**src/rtl/mips_ctrl_pkg.sv**
```systemverilog
// ---------------------------------------------------------------------------
// mips_ctrl_pkg
// Shared definitions for the MIPS control units (single-cycle and multicycle).
// Holds the FSM state encoding, opcode/funct constants, ALU operation codes,
// instruction class encoding and PC source select codes.
// No ports: package only.
// ---------------------------------------------------------------------------
package mips_ctrl_pkg;

    // Multicycle FSM states; values are visible on the debug 'state' port
    typedef enum logic [2:0] {
        ST_FETCH  = 3'd0,
        ST_DECODE = 3'd1,
        ST_EXEC   = 3'd2,
        ST_MEM    = 3'd3,
        ST_WB     = 3'd4,
        ST_BRANCH = 3'd5,
        ST_JUMP   = 3'd6,
        ST_TRAP   = 3'd7
    } state_t;

    // ALU operation codes understood by the datapath ALU
    typedef enum logic [2:0] {
        ALU_ADD = 3'd0,
        ALU_SUB = 3'd1,
        ALU_AND = 3'd2,
        ALU_OR  = 3'd3,
        ALU_NOR = 3'd4,
        ALU_SLL = 3'd5,
        ALU_SRL = 3'd6,
        ALU_SLT = 3'd7
    } alu_op_t;

    // Instruction class captured in DECODE and used by the later states
    typedef enum logic [2:0] {
        CLS_NONE    = 3'd0,
        CLS_RTYPE   = 3'd1,
        CLS_IALU    = 3'd2,
        CLS_LOAD    = 3'd3,
        CLS_STORE   = 3'd4,
        CLS_BRANCH  = 3'd5,
        CLS_JUMP    = 3'd6,
        CLS_ILLEGAL = 3'd7
    } inst_class_t;

    // Width of the native ALU operation code
    localparam int ALU_OP_BITS = 3;

    // Opcodes (IR[31:26])
    localparam logic [5:0] OP_RTYPE = 6'b000000;
    localparam logic [5:0] OP_J     = 6'b000010;
    localparam logic [5:0] OP_BEQ   = 6'b000100;
    localparam logic [5:0] OP_ADDI  = 6'b001000;
    localparam logic [5:0] OP_ADDIU = 6'b001001;
    localparam logic [5:0] OP_SLTI  = 6'b001010;
    localparam logic [5:0] OP_SLTIU = 6'b001011;
    localparam logic [5:0] OP_ANDI  = 6'b001100;
    localparam logic [5:0] OP_ORI   = 6'b001101;
    localparam logic [5:0] OP_LW    = 6'b100011;
    localparam logic [5:0] OP_SW    = 6'b101011;

    // R-type function codes (IR[5:0])
    localparam logic [5:0] FN_SLL  = 6'b000000;
    localparam logic [5:0] FN_SRL  = 6'b000010;
    localparam logic [5:0] FN_ADD  = 6'b100000;
    localparam logic [5:0] FN_ADDU = 6'b100001;
    localparam logic [5:0] FN_SUB  = 6'b100010;
    localparam logic [5:0] FN_SUBU = 6'b100011;
    localparam logic [5:0] FN_AND  = 6'b100100;
    localparam logic [5:0] FN_OR   = 6'b100101;
    localparam logic [5:0] FN_NOR  = 6'b100111;
    localparam logic [5:0] FN_SLT  = 6'b101010;
    localparam logic [5:0] FN_SLTU = 6'b101011;

    // PC source select
    localparam logic [1:0] PC_SRC_SEQ    = 2'b00;
    localparam logic [1:0] PC_SRC_BRANCH = 2'b01;
    localparam logic [1:0] PC_SRC_JUMP   = 2'b10;

    // Every class except R-type takes the sign-extended immediate as ALU B
    function automatic logic uses_immediate(inst_class_t cls);
        return (cls != CLS_RTYPE);
    endfunction

endpackage

```
**src/rtl/alu_decode.sv**
```systemverilog
// ---------------------------------------------------------------------------
// alu_decode
// Purely combinational opcode/funct decoder shared with the single-cycle unit.
// Produces the instruction class and the ALU controls for that instruction.
// Ports:
//   opcode  in  6  IR[31:26]
//   funct   in  6  IR[5:0]
//   cls     out 3  instruction class (inst_class_t encoding)
//   alu_op  out 3  ALU operation (alu_op_t encoding)
//   sign1   out 1  operand A treated as unsigned
//   sign2   out 1  operand B treated as unsigned
//   shift   out 1  use shamt as the shift operand
// ---------------------------------------------------------------------------
module alu_decode
    import mips_ctrl_pkg::*;
(
    input  logic [5:0] opcode,
    input  logic [5:0] funct,
    output logic [2:0] cls,
    output logic [2:0] alu_op,
    output logic       sign1,
    output logic       sign2,
    output logic       shift
);

    // Anything not matched below falls out as an illegal instruction.
    // The unsigned variants (addu/subu/sltu/addiu/sltiu) raise both
    // unsigned-operand flags; everything else is signed.
    always_comb begin
        cls    = CLS_ILLEGAL;
        alu_op = ALU_ADD;
        sign1  = 1'b0;
        sign2  = 1'b0;
        shift  = 1'b0;

        case (opcode)
            OP_RTYPE: begin
                cls = CLS_RTYPE;
                case (funct)
                    FN_ADD:  alu_op = ALU_ADD;
                    FN_ADDU: begin
                        alu_op = ALU_ADD;
                        sign1  = 1'b1;
                        sign2  = 1'b1;
                    end
                    FN_SUB:  alu_op = ALU_SUB;
                    FN_SUBU: begin
                        alu_op = ALU_SUB;
                        sign1  = 1'b1;
                        sign2  = 1'b1;
                    end
                    FN_AND:  alu_op = ALU_AND;
                    FN_OR:   alu_op = ALU_OR;
                    FN_NOR:  alu_op = ALU_NOR;
                    FN_SLT:  alu_op = ALU_SLT;
                    FN_SLTU: begin
                        alu_op = ALU_SLT;
                        sign1  = 1'b1;
                        sign2  = 1'b1;
                    end
                    FN_SLL: begin
                        alu_op = ALU_SLL;
                        shift  = 1'b1;
                    end
                    FN_SRL: begin
                        alu_op = ALU_SRL;
                        shift  = 1'b1;
                    end
                    default: cls = CLS_ILLEGAL;
                endcase
            end
            OP_LW: begin
                cls    = CLS_LOAD;
                alu_op = ALU_ADD;
            end
            OP_SW: begin
                cls    = CLS_STORE;
                alu_op = ALU_ADD;
            end
            OP_BEQ: begin
                cls    = CLS_BRANCH;
                alu_op = ALU_SUB;
            end
            OP_J: begin
                cls = CLS_JUMP;
            end
            OP_ADDI: begin
                cls    = CLS_IALU;
                alu_op = ALU_ADD;
            end
            OP_ADDIU: begin
                cls    = CLS_IALU;
                alu_op = ALU_ADD;
                sign1  = 1'b1;
                sign2  = 1'b1;
            end
            OP_ANDI: begin
                cls    = CLS_IALU;
                alu_op = ALU_AND;
            end
            OP_ORI: begin
                cls    = CLS_IALU;
                alu_op = ALU_OR;
            end
            OP_SLTI: begin
                cls    = CLS_IALU;
                alu_op = ALU_SLT;
            end
            OP_SLTIU: begin
                cls    = CLS_IALU;
                alu_op = ALU_SLT;
                sign1  = 1'b1;
                sign2  = 1'b1;
            end
            default: cls = CLS_ILLEGAL;
        endcase
    end

endmodule

```
**src/rtl/multicycle_control_unit.sv**
```systemverilog
// ---------------------------------------------------------------------------
// multicycle_control_unit
// FSM-based control for a multicycle MIPS datapath with handshaked
// instruction and data memories, a memory wait timeout and sticky
// illegal-instruction / timeout trap flags.
// Parameters:
//   ALUOP_W     ALU operation output width (>= 3)
//   WAIT_LIMIT  max cycles to wait on a memory ready; 0 disables the timeout
// Ports:
//   clk, rst                 clock (rising edge), async active-high reset
//   opcode, funct            instruction fields IR[31:26], IR[5:0]
//   zero                     ALU zero flag (branch decision)
//   imem_ready, dmem_ready   memory handshakes
//   imem_req, ir_write, pc_write, pc_src        fetch / PC control
//   reg_write, reg_dst, mem_to_reg, alu_src_b   datapath muxes and write enable
//   alu_op, sign1, sign2, shift                 ALU controls
//   mem_read, mem_write      data memory strobes
//   illegal, timeout         sticky trap causes
//   state                    current FSM state for debug
// ---------------------------------------------------------------------------
module multicycle_control_unit
    import mips_ctrl_pkg::*;
#(
    parameter int ALUOP_W    = 3,
    parameter int WAIT_LIMIT = 15
)(
    input  logic               clk,
    input  logic               rst,
    input  logic [5:0]         opcode,
    input  logic [5:0]         funct,
    input  logic               zero,
    input  logic               imem_ready,
    input  logic               dmem_ready,
    output logic               imem_req,
    output logic               ir_write,
    output logic               pc_write,
    output logic [1:0]         pc_src,
    output logic               reg_write,
    output logic               reg_dst,
    output logic               mem_to_reg,
    output logic               alu_src_b,
    output logic [ALUOP_W-1:0] alu_op,
    output logic               sign1,
    output logic               sign2,
    output logic               shift,
    output logic               mem_read,
    output logic               mem_write,
    output logic               illegal,
    output logic               timeout,
    output logic [2:0]         state
);

    // Counter just wide enough to hold WAIT_LIMIT
    localparam int CNT_W = (WAIT_LIMIT > 0) ? $clog2(WAIT_LIMIT + 1) : 1;
    localparam logic [CNT_W-1:0] CNT_LIMIT = CNT_W'(WAIT_LIMIT);

    state_t           state_q;
    state_t           state_d;
    inst_class_t      cls_q;
    alu_op_t          alu_op_q;
    logic             sign1_q;
    logic             sign2_q;
    logic             shift_q;
    logic             illegal_q;
    logic             timeout_q;
    logic [CNT_W-1:0] wait_q;

    logic [2:0]       dec_cls;
    logic [2:0]       dec_alu_op;
    logic             dec_sign1;
    logic             dec_sign2;
    logic             dec_shift;

    logic             wait_expired;
    logic             waiting;
    logic             set_illegal;
    logic             set_timeout;

    alu_decode u_alu_decode (
        .opcode (opcode),
        .funct  (funct),
        .cls    (dec_cls),
        .alu_op (dec_alu_op),
        .sign1  (dec_sign1),
        .sign2  (dec_sign2),
        .shift  (dec_shift)
    );

    // The limit cycle itself still accepts a ready; only a missing ready
    // while the counter sits at the limit sends us to TRAP.
    assign wait_expired = (WAIT_LIMIT > 0) && (wait_q == CNT_LIMIT);
    assign waiting      = ((state_q == ST_FETCH) && !imem_ready) ||
                          ((state_q == ST_MEM)   && !dmem_ready);

    // Next-state selection plus all control outputs. Outputs follow the
    // registered state, so an async reset drops every strobe immediately.
    // The fetch strobes are also gated by rst so nothing fires while held
    // in reset even if imem_ready happens to be high.
    always_comb begin
        state_d     = state_q;
        set_illegal = 1'b0;
        set_timeout = 1'b0;
        imem_req    = 1'b0;
        ir_write    = 1'b0;
        pc_write    = 1'b0;
        pc_src      = PC_SRC_SEQ;
        reg_write   = 1'b0;
        reg_dst     = 1'b0;
        mem_to_reg  = 1'b0;
        alu_src_b   = 1'b0;
        alu_op      = '0;
        sign1       = 1'b0;
        sign2       = 1'b0;
        shift       = 1'b0;
        mem_read    = 1'b0;
        mem_write   = 1'b0;

        case (state_q)
            ST_FETCH: begin
                imem_req = 1'b1;
                ir_write = imem_ready & ~rst;
                pc_write = imem_ready & ~rst;
                pc_src   = PC_SRC_SEQ;
                if (imem_ready) begin
                    state_d = ST_DECODE;
                end else if (wait_expired) begin
                    state_d     = ST_TRAP;
                    set_timeout = 1'b1;
                end
            end
            ST_DECODE: begin
                case (inst_class_t'(dec_cls))
                    CLS_RTYPE, CLS_IALU, CLS_LOAD, CLS_STORE: state_d = ST_EXEC;
                    CLS_BRANCH: state_d = ST_BRANCH;
                    CLS_JUMP:   state_d = ST_JUMP;
                    default: begin
                        state_d     = ST_TRAP;
                        set_illegal = 1'b1;
                    end
                endcase
            end
            ST_EXEC: begin
                alu_op    = ALUOP_W'(alu_op_q);
                sign1     = sign1_q;
                sign2     = sign2_q;
                shift     = shift_q;
                alu_src_b = uses_immediate(cls_q);
                if ((cls_q == CLS_LOAD) || (cls_q == CLS_STORE)) begin
                    state_d = ST_MEM;
                end else begin
                    state_d = ST_WB;
                end
            end
            ST_MEM: begin
                mem_read  = (cls_q == CLS_LOAD);
                mem_write = (cls_q == CLS_STORE);
                if (dmem_ready) begin
                    state_d = (cls_q == CLS_LOAD) ? ST_WB : ST_FETCH;
                end else if (wait_expired) begin
                    state_d     = ST_TRAP;
                    set_timeout = 1'b1;
                end
            end
            ST_WB: begin
                reg_write  = 1'b1;
                reg_dst    = (cls_q == CLS_RTYPE);
                mem_to_reg = (cls_q == CLS_LOAD);
                state_d    = ST_FETCH;
            end
            ST_BRANCH: begin
                alu_op   = ALUOP_W'(ALU_SUB);
                pc_src   = PC_SRC_BRANCH;
                pc_write = zero;
                state_d  = ST_FETCH;
            end
            ST_JUMP: begin
                pc_write = 1'b1;
                pc_src   = PC_SRC_JUMP;
                state_d  = ST_FETCH;
            end
            ST_TRAP: begin
                state_d = ST_TRAP;
            end
            default: begin
                state_d = ST_TRAP;
            end
        endcase
    end

    // State register, decoded-instruction register, sticky flags and the
    // memory wait counter. The counter restarts whenever the state changes,
    // which covers every entry into FETCH or MEM, and only counts while one
    // of those states is stalled on its ready.
    always_ff @(posedge clk or posedge rst) begin
        if (rst) begin
            state_q   <= ST_FETCH;
            cls_q     <= CLS_NONE;
            alu_op_q  <= ALU_ADD;
            sign1_q   <= 1'b0;
            sign2_q   <= 1'b0;
            shift_q   <= 1'b0;
            illegal_q <= 1'b0;
            timeout_q <= 1'b0;
            wait_q    <= '0;
        end else begin
            state_q <= state_d;

            if (state_q == ST_DECODE) begin
                cls_q    <= inst_class_t'(dec_cls);
                alu_op_q <= alu_op_t'(dec_alu_op);
                sign1_q  <= dec_sign1;
                sign2_q  <= dec_sign2;
                shift_q  <= dec_shift;
            end

            if (set_illegal) begin
                illegal_q <= 1'b1;
            end
            if (set_timeout) begin
                timeout_q <= 1'b1;
            end

            if (state_d != state_q) begin
                wait_q <= '0;
            end else if (waiting && (wait_q != CNT_LIMIT)) begin
                wait_q <= wait_q + CNT_W'(1);
            end
        end
    end

    assign illegal = illegal_q;
    assign timeout = timeout_q;
    assign state   = state_q;

endmodule

```
**config.mk**
```make
export PLATFORM = asap7
export DESIGN_NAME = multicycle_control_unit
export DESIGN_NICKNAME = d
export VERILOG_FILES = /design/src/rtl/mips_ctrl_pkg.sv /design/src/rtl/alu_decode.sv /design/src/rtl/multicycle_control_unit.sv
export SDC_FILE = /design/constraint.sdc
export NUM_CORES = 1
export LEC_CHECK = 0
export ABC_AREA = 1
export CAP_MARGIN = 20
export CORE_MARGIN = 2
export CORE_UTILIZATION = 48
export CORNER = WC
export CTS_CLUSTER_DIAMETER = 8
export CTS_CLUSTER_SIZE = 25
export DETAILED_ROUTE_END_ITERATION = 7
export DONT_BUFFER_PORTS = 1
export GPL_TIMING_DRIVEN = 1
export PLACE_DENSITY = 0.65
export SLEW_MARGIN = 10
export SYNTH_ARGS = -nofsm -noshare
export SYNTH_HDL_FRONTEND = slang
export SYNTH_HIERARCHICAL = 1
export SYNTH_MINIMUM_KEEP_SIZE = 0
export SYNTH_SLANG_ARGS = --single-unit
```
**constraint.sdc**
```tcl
# times in ps, capacitances in fF
create_clock -name clk -period 1590 [get_ports clk]
set_clock_uncertainty 20 [all_clocks]
set_input_delay 318 -clock clk [delete_from_list [all_inputs] [get_ports clk]]
set_output_delay 318 -clock clk [all_outputs]
set_load 2 [all_outputs]
```
==> summary.md, run 1 <==
| Metric | Value |
|---|---|
| Diode count | `0` |
| Total track usage | `under 10%` |
| Synth warn | `33` |
| I/O pin total | `39` |
| Post-CTS Resized | `0` |
| Reg clk slew, reported paths | `between 40 and 50 ps` |
| Period Utilization, post-route | `a little over half` |
| HPWL Detailed | `462 µm` |
| Post-synth top flop | `DFFASRHQNx1` |
| Max stage delay cell, worst path | `BUFx2` |
| Die ar. | `~140 µm²` |
| Required @ worst endpoint | `between 1000 and 1500 ps` |
| Via/cell ratio | `approximately 6` |
| Syn Inst Count | `about 240` |
| Post-CTS Hold Fix Bufs | `0` |
| Layout cell share with drive strength beyond 1 | `between 10 and 15%` |
| Initial Utilization | `between 50% and 60%` |
| WS Path Type | `input port to output pin` |
| Max Clk Rate | `1160 MHz` |
| Clock Latency Late Sink | `about 67 ps` |
| Vias | `1885` |
| Register area | `about 6.8 µm²` |
| Largest net degree at the start of global routing | `20` |
| Setup TNS | `0 ps` |
| CP cell instances | `INVx1, BUFx2, AND3x1, AO221x1` |
| Slew HR | `between 20% and 30%` |
| Final std cells w/o fill | `about 310` |
| Clock buffer depth | `2` |
| Ranking of synthesized cells by area | `DFFASRHQNx1 23%, NOR2x1 13%, NAND3x1 10%` |
| Power Internal | `10.9 µW` |
| Synthesized area per cell | `0.124 µm²` |
| H-tree depth | `1` |
| Tmin final | `860 ps` |
| Placed cells | `approximately 310` |
| Root Driver | `BUFx2` |
| Synth top area share | `22.7%` |
| PnR Total Power | `about 17 µW` |
| Hold Vio Cnt, Final | `0` |
| Part of the power in registers | `41.4%` |
| Critical Path Max Stage Delay | `between 70 and 80 ps` |
| Routability congestion estimate from global placement | `approximately 0.54` |
| Area of the multi-input gates | `slightly above 20 µm²` |
| Min-Delay Path Class | `register to register` |
| Final WL | `between 500 and 600 µm` |
| Seq/Total Area, Yosys | `between 20% and 30%` |
| Synth-to-layout area growth | `5.82%` |
| Core footprint | `approximately 59 µm²` |
| Nature of the critical path endpoint | `output pin` |
| Grt total ovfl | `0` |
| Power Dens Cells | `between 500 and 600 nW/µm²` |
| WHS | `between 60 and 70 ps` |
| Nets@finish | `between 200 and 300` |
| RSZ-0062 raised after global routing | `no` |
| 1st-pass router iterations | `2` |
| Clock network power share | `approximately two fifths` |
| First-pass GRT wire length | `between 800 and 900 µm` |
| Setup Buffers After CTS | `0` |
| Vias in the first global route | `around 1900` |
| Most instantiated cells after synthesis | `44 x NOR2x1, 28 x INVx1, 27 x NAND2x1` |
| CTS tree | `built` |
| Fraction of registers with async set/reset | `100%` |
| Final setup violation count | `0` |
| Cell with the most instances after synthesis | `NOR2x1` |
| Fin. max-slew vios | `0` |
| Die W | `~12 µm` |
| Critical path launch point type | `input port` |
| Logic pwr share | `20.3%` |
| Yosys cell types | `31` |
| Antenna viol nets, final | `0` |
| Count of input and output buffers | `0` |
| Worst Tran Pin Value | `228 ps` |
| WL/cell | `between 1.5 and 2 µm` |
| Drt drc | `0` |
| Status | `complete, no violations` |
| Sw frac | `32.8%` |
| Initial DRC Count | `34` |
| TritonCTS Buffers | `3` |
| Number of max-cap violations | `0` |
| Yosys top cell by area | `DFFASRHQNx1` |
| CTS sink cnt | `18` |
| Peak VDD IR | `~0.20 mV` |
| FP Rows | `28` |
| Crit-path max FO | `19` |
| Synth Register Bits | `18` |
| Leakage | `between 300 and 400 nW` |
| Fill cells | `about 350` |
| Die Ht | `between 10 and 15 µm` |
| Post-synthesis cell area | `30.0 µm²` |
| Arrival @ worst endpoint | `522 ps` |
| P_sw | `about 5.5 µW` |
final cells by class:
type | instances | area share [%]
multi-input combinational | 180 | 63.4
sequential | 18 | 21.5
tie | 18 | 2.48
timing repair buffer | 2 | 0.459
tap | 56 | 5.14
inverter | 35 | 5.78
clock buffer | 4 | 1.24
critical path: cells and delay by family:
| kind | cells | cell delay, ps |
|---|---|---|
| simple gates | 1 | 69 |
| buf+inv | 2 | 80 |
| compound gates | 1 | 52 |
cells by family (layout without fill, tap and decap cells):
group | count (synthesis) | in the layout | synth area share (%)
AOI/OAI and AO/OA | 47 | 47 | 17.0
and+or+nand+nor | 130 | 130 | 48.5
DFF | 18 | 18 | 22.7
xor gates and xnor gates | 3 | 3 | 1.60
buffers and inverters | 43 | 41 | 10.0
other | 1 | 18 | 0.146
path summary, 6_finish.rpt:
path	from	endpoint	slack [ps]	depth (start not counted)
min	timeout	timeout	61	1
min in group asynchronous	rst	sign1_q	247	2
max	rst	pc_write	730	4
max reg2reg	state[1]	wait_q[0]	1032	8
min reg2reg	timeout	timeout	61	1
max in group asynchronous	rst	state[2]	1266	2
registers in the layout, indices dropped and copies added, names as in the netlist:
signal and count:
wait_q 4, alu_op_q 3, cls_q 3, state 3, illegal 1, shift_q 1
sign1_q 1, sign2_q 1, timeout 1
power groups by stage:
stage / Clock (mW) / Sequential [mW] / Combinational (mW)
global route: 0.00674 / 0.00693 / 0.00364
global placement: 0 / 0.00717 / 0.00343
detailed placement: 0 / 0.00717 / 0.00344
CTS: 0.00647 / 0.00693 / 0.00344
floorplan: 0 / 0.00717 / 0.00345
finish: 0.00642 / 0.00693 / 0.00341
metal layers:
metal,routed length (µm),track usage [%],vias up
M5,18,1.27,0
M7,0,0,-
M2,194,9.30,1009
M6,0,0,0
M3,261,10.2,76
M4,61,2.24,17
M1,-,-,783
per-stage QoR:
| stage | instance area, µm² | setup WS [ps] | util, % |
|---|---|---|---|
| after floorplan | 30.8 | 725 | - |
| after global placement | 31.4 | 728 | 53.0 |
| after detailed placement | 31.4 | 727 | 53.0 |
| after CTS | 31.8 | 727 | 53.7 |
| after global routing | 31.8 | 716 | 53.7 |
| final | 31.8 | 730 | 53.7 |
cell usage in the layout (no fill, tap or decap), types with 2 or more instances in the layout:
cell type    instances
AO21x1              14
BUFx2                5
NOR3x1              12
NAND3x2              2
INVx1               28
AND3x1               8
NOR2x2               5
NAND2x2              4
AND2x2               8
NAND2x1             27
OAI21x1             23
XOR2x2               2
AOI21x1              7
INVx2                3
DFFASRHQNx1         18
NAND3x1             19
NOR2x1              44
TIEHIx1             18
(Power assumes the default switching activity.)
==> run 2: changes to the inputs <==
- ABC_AREA: 1 -> 0
- clock period: 1590 -> 891 ps (I/O delays scaled with it)
==> run 2 against run 1 <==
Worst hold slack got worse by 0.54 ps. Utilization fell by 0.66 points. Cell count fell by 19%. Setup slack got worse by 460 ps. Clock power rose by 78%. Critical path type is now register to output pin. Largest cell class unchanged. Highest routed layer unchanged.
==> summary.md, run 2 <==
| Metric | Value |
|---|---|
| Worst reg2reg path startpoint | `state[2]` |
| I/O pin total | `39 (unchanged)` |
| Yosys cell types | `39 (+26%)` |
| Vias in the first global route | `1606 (-14%)` |
| Sw frac | `29.8% (-3.0 points)` |
| R2R cell count | `5 (-3)` |
| Most instantiated cells after synthesis | `23 x INVx1, 20 x NAND2x1, 18 x DFFASRHQNx1` |
| XOR/XNOR Fraction of Synth Area | `2.04% (+0.44 points)` |
| Hold Vio Cnt, Final | `0 (unchanged)` |
| Number of max-cap violations | `0 (unchanged)` |
| Post-synthesis cell area | `23.6 µm² (-21%)` |
| Slew HR | `52.3% (+24 points)` |
| Die ar. | `121 µm² (-15%)` |
| Status | `complete, no violations` |
| H-tree depth | `1 (unchanged)` |
| Post-CTS Hold Fix Bufs | `0 (unchanged)` |
| Required @ worst endpoint | `693 ps (-559 ps)` |
| Post-synth top flop | `DFFASRHQNx1` |
| Syn Inst Count | `199 (-18%)` |
| FP Rows | `25 (-11%)` |
| Fin. max-slew vios | `0 (unchanged)` |
| Count of input and output buffers | `0 (unchanged)` |
| Synth warn | `33 (unchanged)` |
| Routability congestion estimate from global placement | `0.561 (+3.6%)` |
| Main combinational cell family by area after synthesis | `simple AND/OR/NAND/NOR gates` |
| P_sw | `8.20 µW (+49%)` |
| Hold Path Stages | `1 (unchanged)` |
| Largest register FFs | `4 (unchanged)` |
| Core footprint | `46.7 µm² (-21%)` |
| Max Clk Rate | `~1600 MHz` |
| Commonest non-fill, non-tap cell in the layout | `INVx1` |
| WL/cell | `1.91 µm (+12%)` |
| Hold wc startpoint | `timeout` |
| Finished Core Util | `53.0% (-0.66 points)` |
| Post-CTS Resized | `0 (unchanged)` |
| CP cell instances | `INVx2, OR3x1, NOR2x1` |
| Synth-to-layout area growth | `4.82%` |
| Reg clk slew, reported paths | `48 ps (about the same)` |
| Total track usage | `4.89% (+0.13 points)` |
| Clock network power share | `41.2% (+2.9 points)` |
| WS Path Type | `register to output pin` |
| Synth Register Bits | `18 (unchanged)` |
| Critical path launch point type | `register` |
| Arrival @ worst endpoint | `421 ps (-102 ps)` |
| Vias | `1764 (-6.4%)` |
| Period Utilization, post-route | `69.4%` |
| DP Worst Slack | `228 ps (-499 ps)` |
| Clock Latency Late Sink | `66 ps (about the same)` |
| Power Internal | `19.1 µW (+75%)` |
| Yosys top cell by area | `DFFASRHQNx1` |
| Critical Path Max Stage Delay | `152 ps (+79 ps)` |
| Most frequent cells in the layout | `23 x INVx1, 20 x NAND2x1, 18 x DFFASRHQNx1, 18 x TIEHIx1` |
| First-pass GRT wire length | `782 µm (-11%)` |
| Initial DRC Count | `57 (+68%)` |
| Nets@finish | `223 (-19%)` |
| Adder-cell share of the synthesized area | `0% (unchanged)` |
| PnR Total Power | `27.6 µW (+64%)` |
| R2R setup slack | `378 ps (-654 ps)` |
| M4 wire length | `71 µm (+16%)` |
| Post-synthesis simple-gate area fraction | `34.2% (-14 points)` |
| Power Dens Cells | `1110 nW/µm² (+110%)` |
| Leakage | `269 nW (-20%)` |
| Crit-path max FO | `12 (-7)` |
| TritonCTS Buffers | `3 (unchanged)` |
| Final setup violation count | `0 (unchanged)` |
| Ranking of synthesized cells by area | `DFFASRHQNx1 29%, NAND2x1 7.4%, OA21x2 6.1%` |
| Largest net degree at the start of global routing | `24 (+20%)` |
| Top cell family by delay on the critical path | `flip-flops` |
| RSZ-0062 raised after global routing | `no` |
| Synth top area share | `28.9% (+6.2 points)` |
| Antenna viol nets, final | `0 (unchanged)` |
| Diode count | `0 (unchanged)` |
| Worst Tran Pin Value | `153 ps (-75.3 ps)` |
| R2R Path End | `wait_q[2]` |
| Nature of the critical path endpoint | `output pin` |
| Drt drc | `0 (unchanged)` |
| Clock buffer depth | `2 (unchanged)` |
| Final WL | `487 µm (-9.0%)` |
| Tmin final | `just over 600 ps` |
| Grt total ovfl | `0 (unchanged)` |
| Hold worst-path end | `timeout` |
| Seq/Total Area, Yosys | `28.9% (+6.2 points)` |
| CTS tree | `built` |
| CTS sink cnt | `18 (unchanged)` |
| M2 Routed Length | `150 µm (-23%)` |
| 1st-pass router iterations | `4 (+2)` |
| Peak VDD IR | `0.308 mV (+50%)` |
| Setup Buffers After CTS | `0 (unchanged)` |
| Part of the power in registers | `42.3% (+0.9 points)` |
| Via/cell ratio | `6.92 (+15%)` |
| Synthesized area per cell | `0.119 µm² (-4.4%)` |
| Root Driver | `BUFx2` |
| Die W | `11.0 µm (-7.5%)` |
| Die Ht | `11.0 µm (-7.5%)` |
| Worst Path Buf+Inv | `1 (-1)` |
| Min-Delay Path Class | `register to register` |
| HPWL Detailed | `395 µm (-14%)` |
| Top reg by flops | `wait_q` |
| Layout cell share with drive strength beyond 1 | `25.9% (+12 points)` |
| Compound-gate portion of the synthesized area | `23.3% (+6.2 points)` |
| Logic pwr share | `16.5% (-3.8 points)` |
| Fraction of registers with async set/reset | `100% (unchanged)` |
| DR WL M3 | `252 µm (-3.4%)` |
| Cell with the most instances after synthesis | `INVx1` |
| Setup TNS | `0 ps (unchanged)` |
| Max stage delay cell, worst path | `DFFASRHQNx1` |
| Fin worst setup slack | `272 ps (-458 ps)` |
| Initial Utilization | `50.6% (-0.15 points)` |
-- run 2: worst max-delay path by stage --
stage / cells past startpoint / end / slack (ps) / startpoint
after global routing: 3 / alu_src_b / 247 / state[0]
after detailed placement: 10 / wait_q[2] / 228 / funct[2]
after global placement: 10 / wait_q[0] / 237 / funct[2]
after CTS: 3 / alu_src_b / 265 / state[0]
final: 3 / alu_src_b / 272 / state[0]
after floorplan: 10 / wait_q[0] / 232 / funct[1]
-- run 2: routing by layer --
layer | up-vias | share of wire, % | GRT usage, %
M1 | 679 | - | -
M2 | 955 | 31 | 8.82
M3 | 109 | 52 | 10.3
M4 | 21 | 15 | 2.95
M5 | 0 | 2.7 | 1.59
M6 | 0 | 0 | 0
M7 | - | 0 | 0
-- run 2: layout make-up --
class	instances	area [µm²]
multi-input combinational	139	14.1
clock buffer	4	0.394
tap	50	1.46
timing repair buffer	1	0.0729
fill	262	21.9
tie	18	0.787
sequential	18	6.82
inverter	25	1.15
-- run 2: power by group through the flow --
stage,clock (mW),sequential (mW),combinational (mW)
final,0.0114,0.0117,0.00454
after global routing,0.0122,0.0117,0.00481
after CTS,0.0116,0.0117,0.00453
after detailed placement,0,0.0121,0.00453
after global placement,0,0.0121,0.00444
after floorplan,0,0.0121,0.00487
-- run 2: cells by family after synthesis --
kind of cell / after synthesis
buffers and inverters: 41
flip-flops: 18
other: 1
XOR/XNOR: 3
AO/OA/AOI/OAI: 50
AND/OR/NAND/NOR: 86
-- run 2: worst register-to-register path, delay by kind of cell, from the launching register on --
family | cells | stage delay [ps]
simple gates | 3 | 211
flops | 1 | 153
compound gates | 2 | 109
-- run 2: per-stage QoR --
stage | cells | cell area, µm² | hold slack [ps]
2_1_floorplan | 216 | 24.3 | 57.9
3_3_place_gp | 251 | 24.3 | 61.4
3_5_place_dp | 251 | 24.3 | 61.7
4_1_cts | 255 | 24.7 | 61.5
5_1_grt | 255 | 24.7 | 63.6
6_report | 255 | 24.7 | 60.0
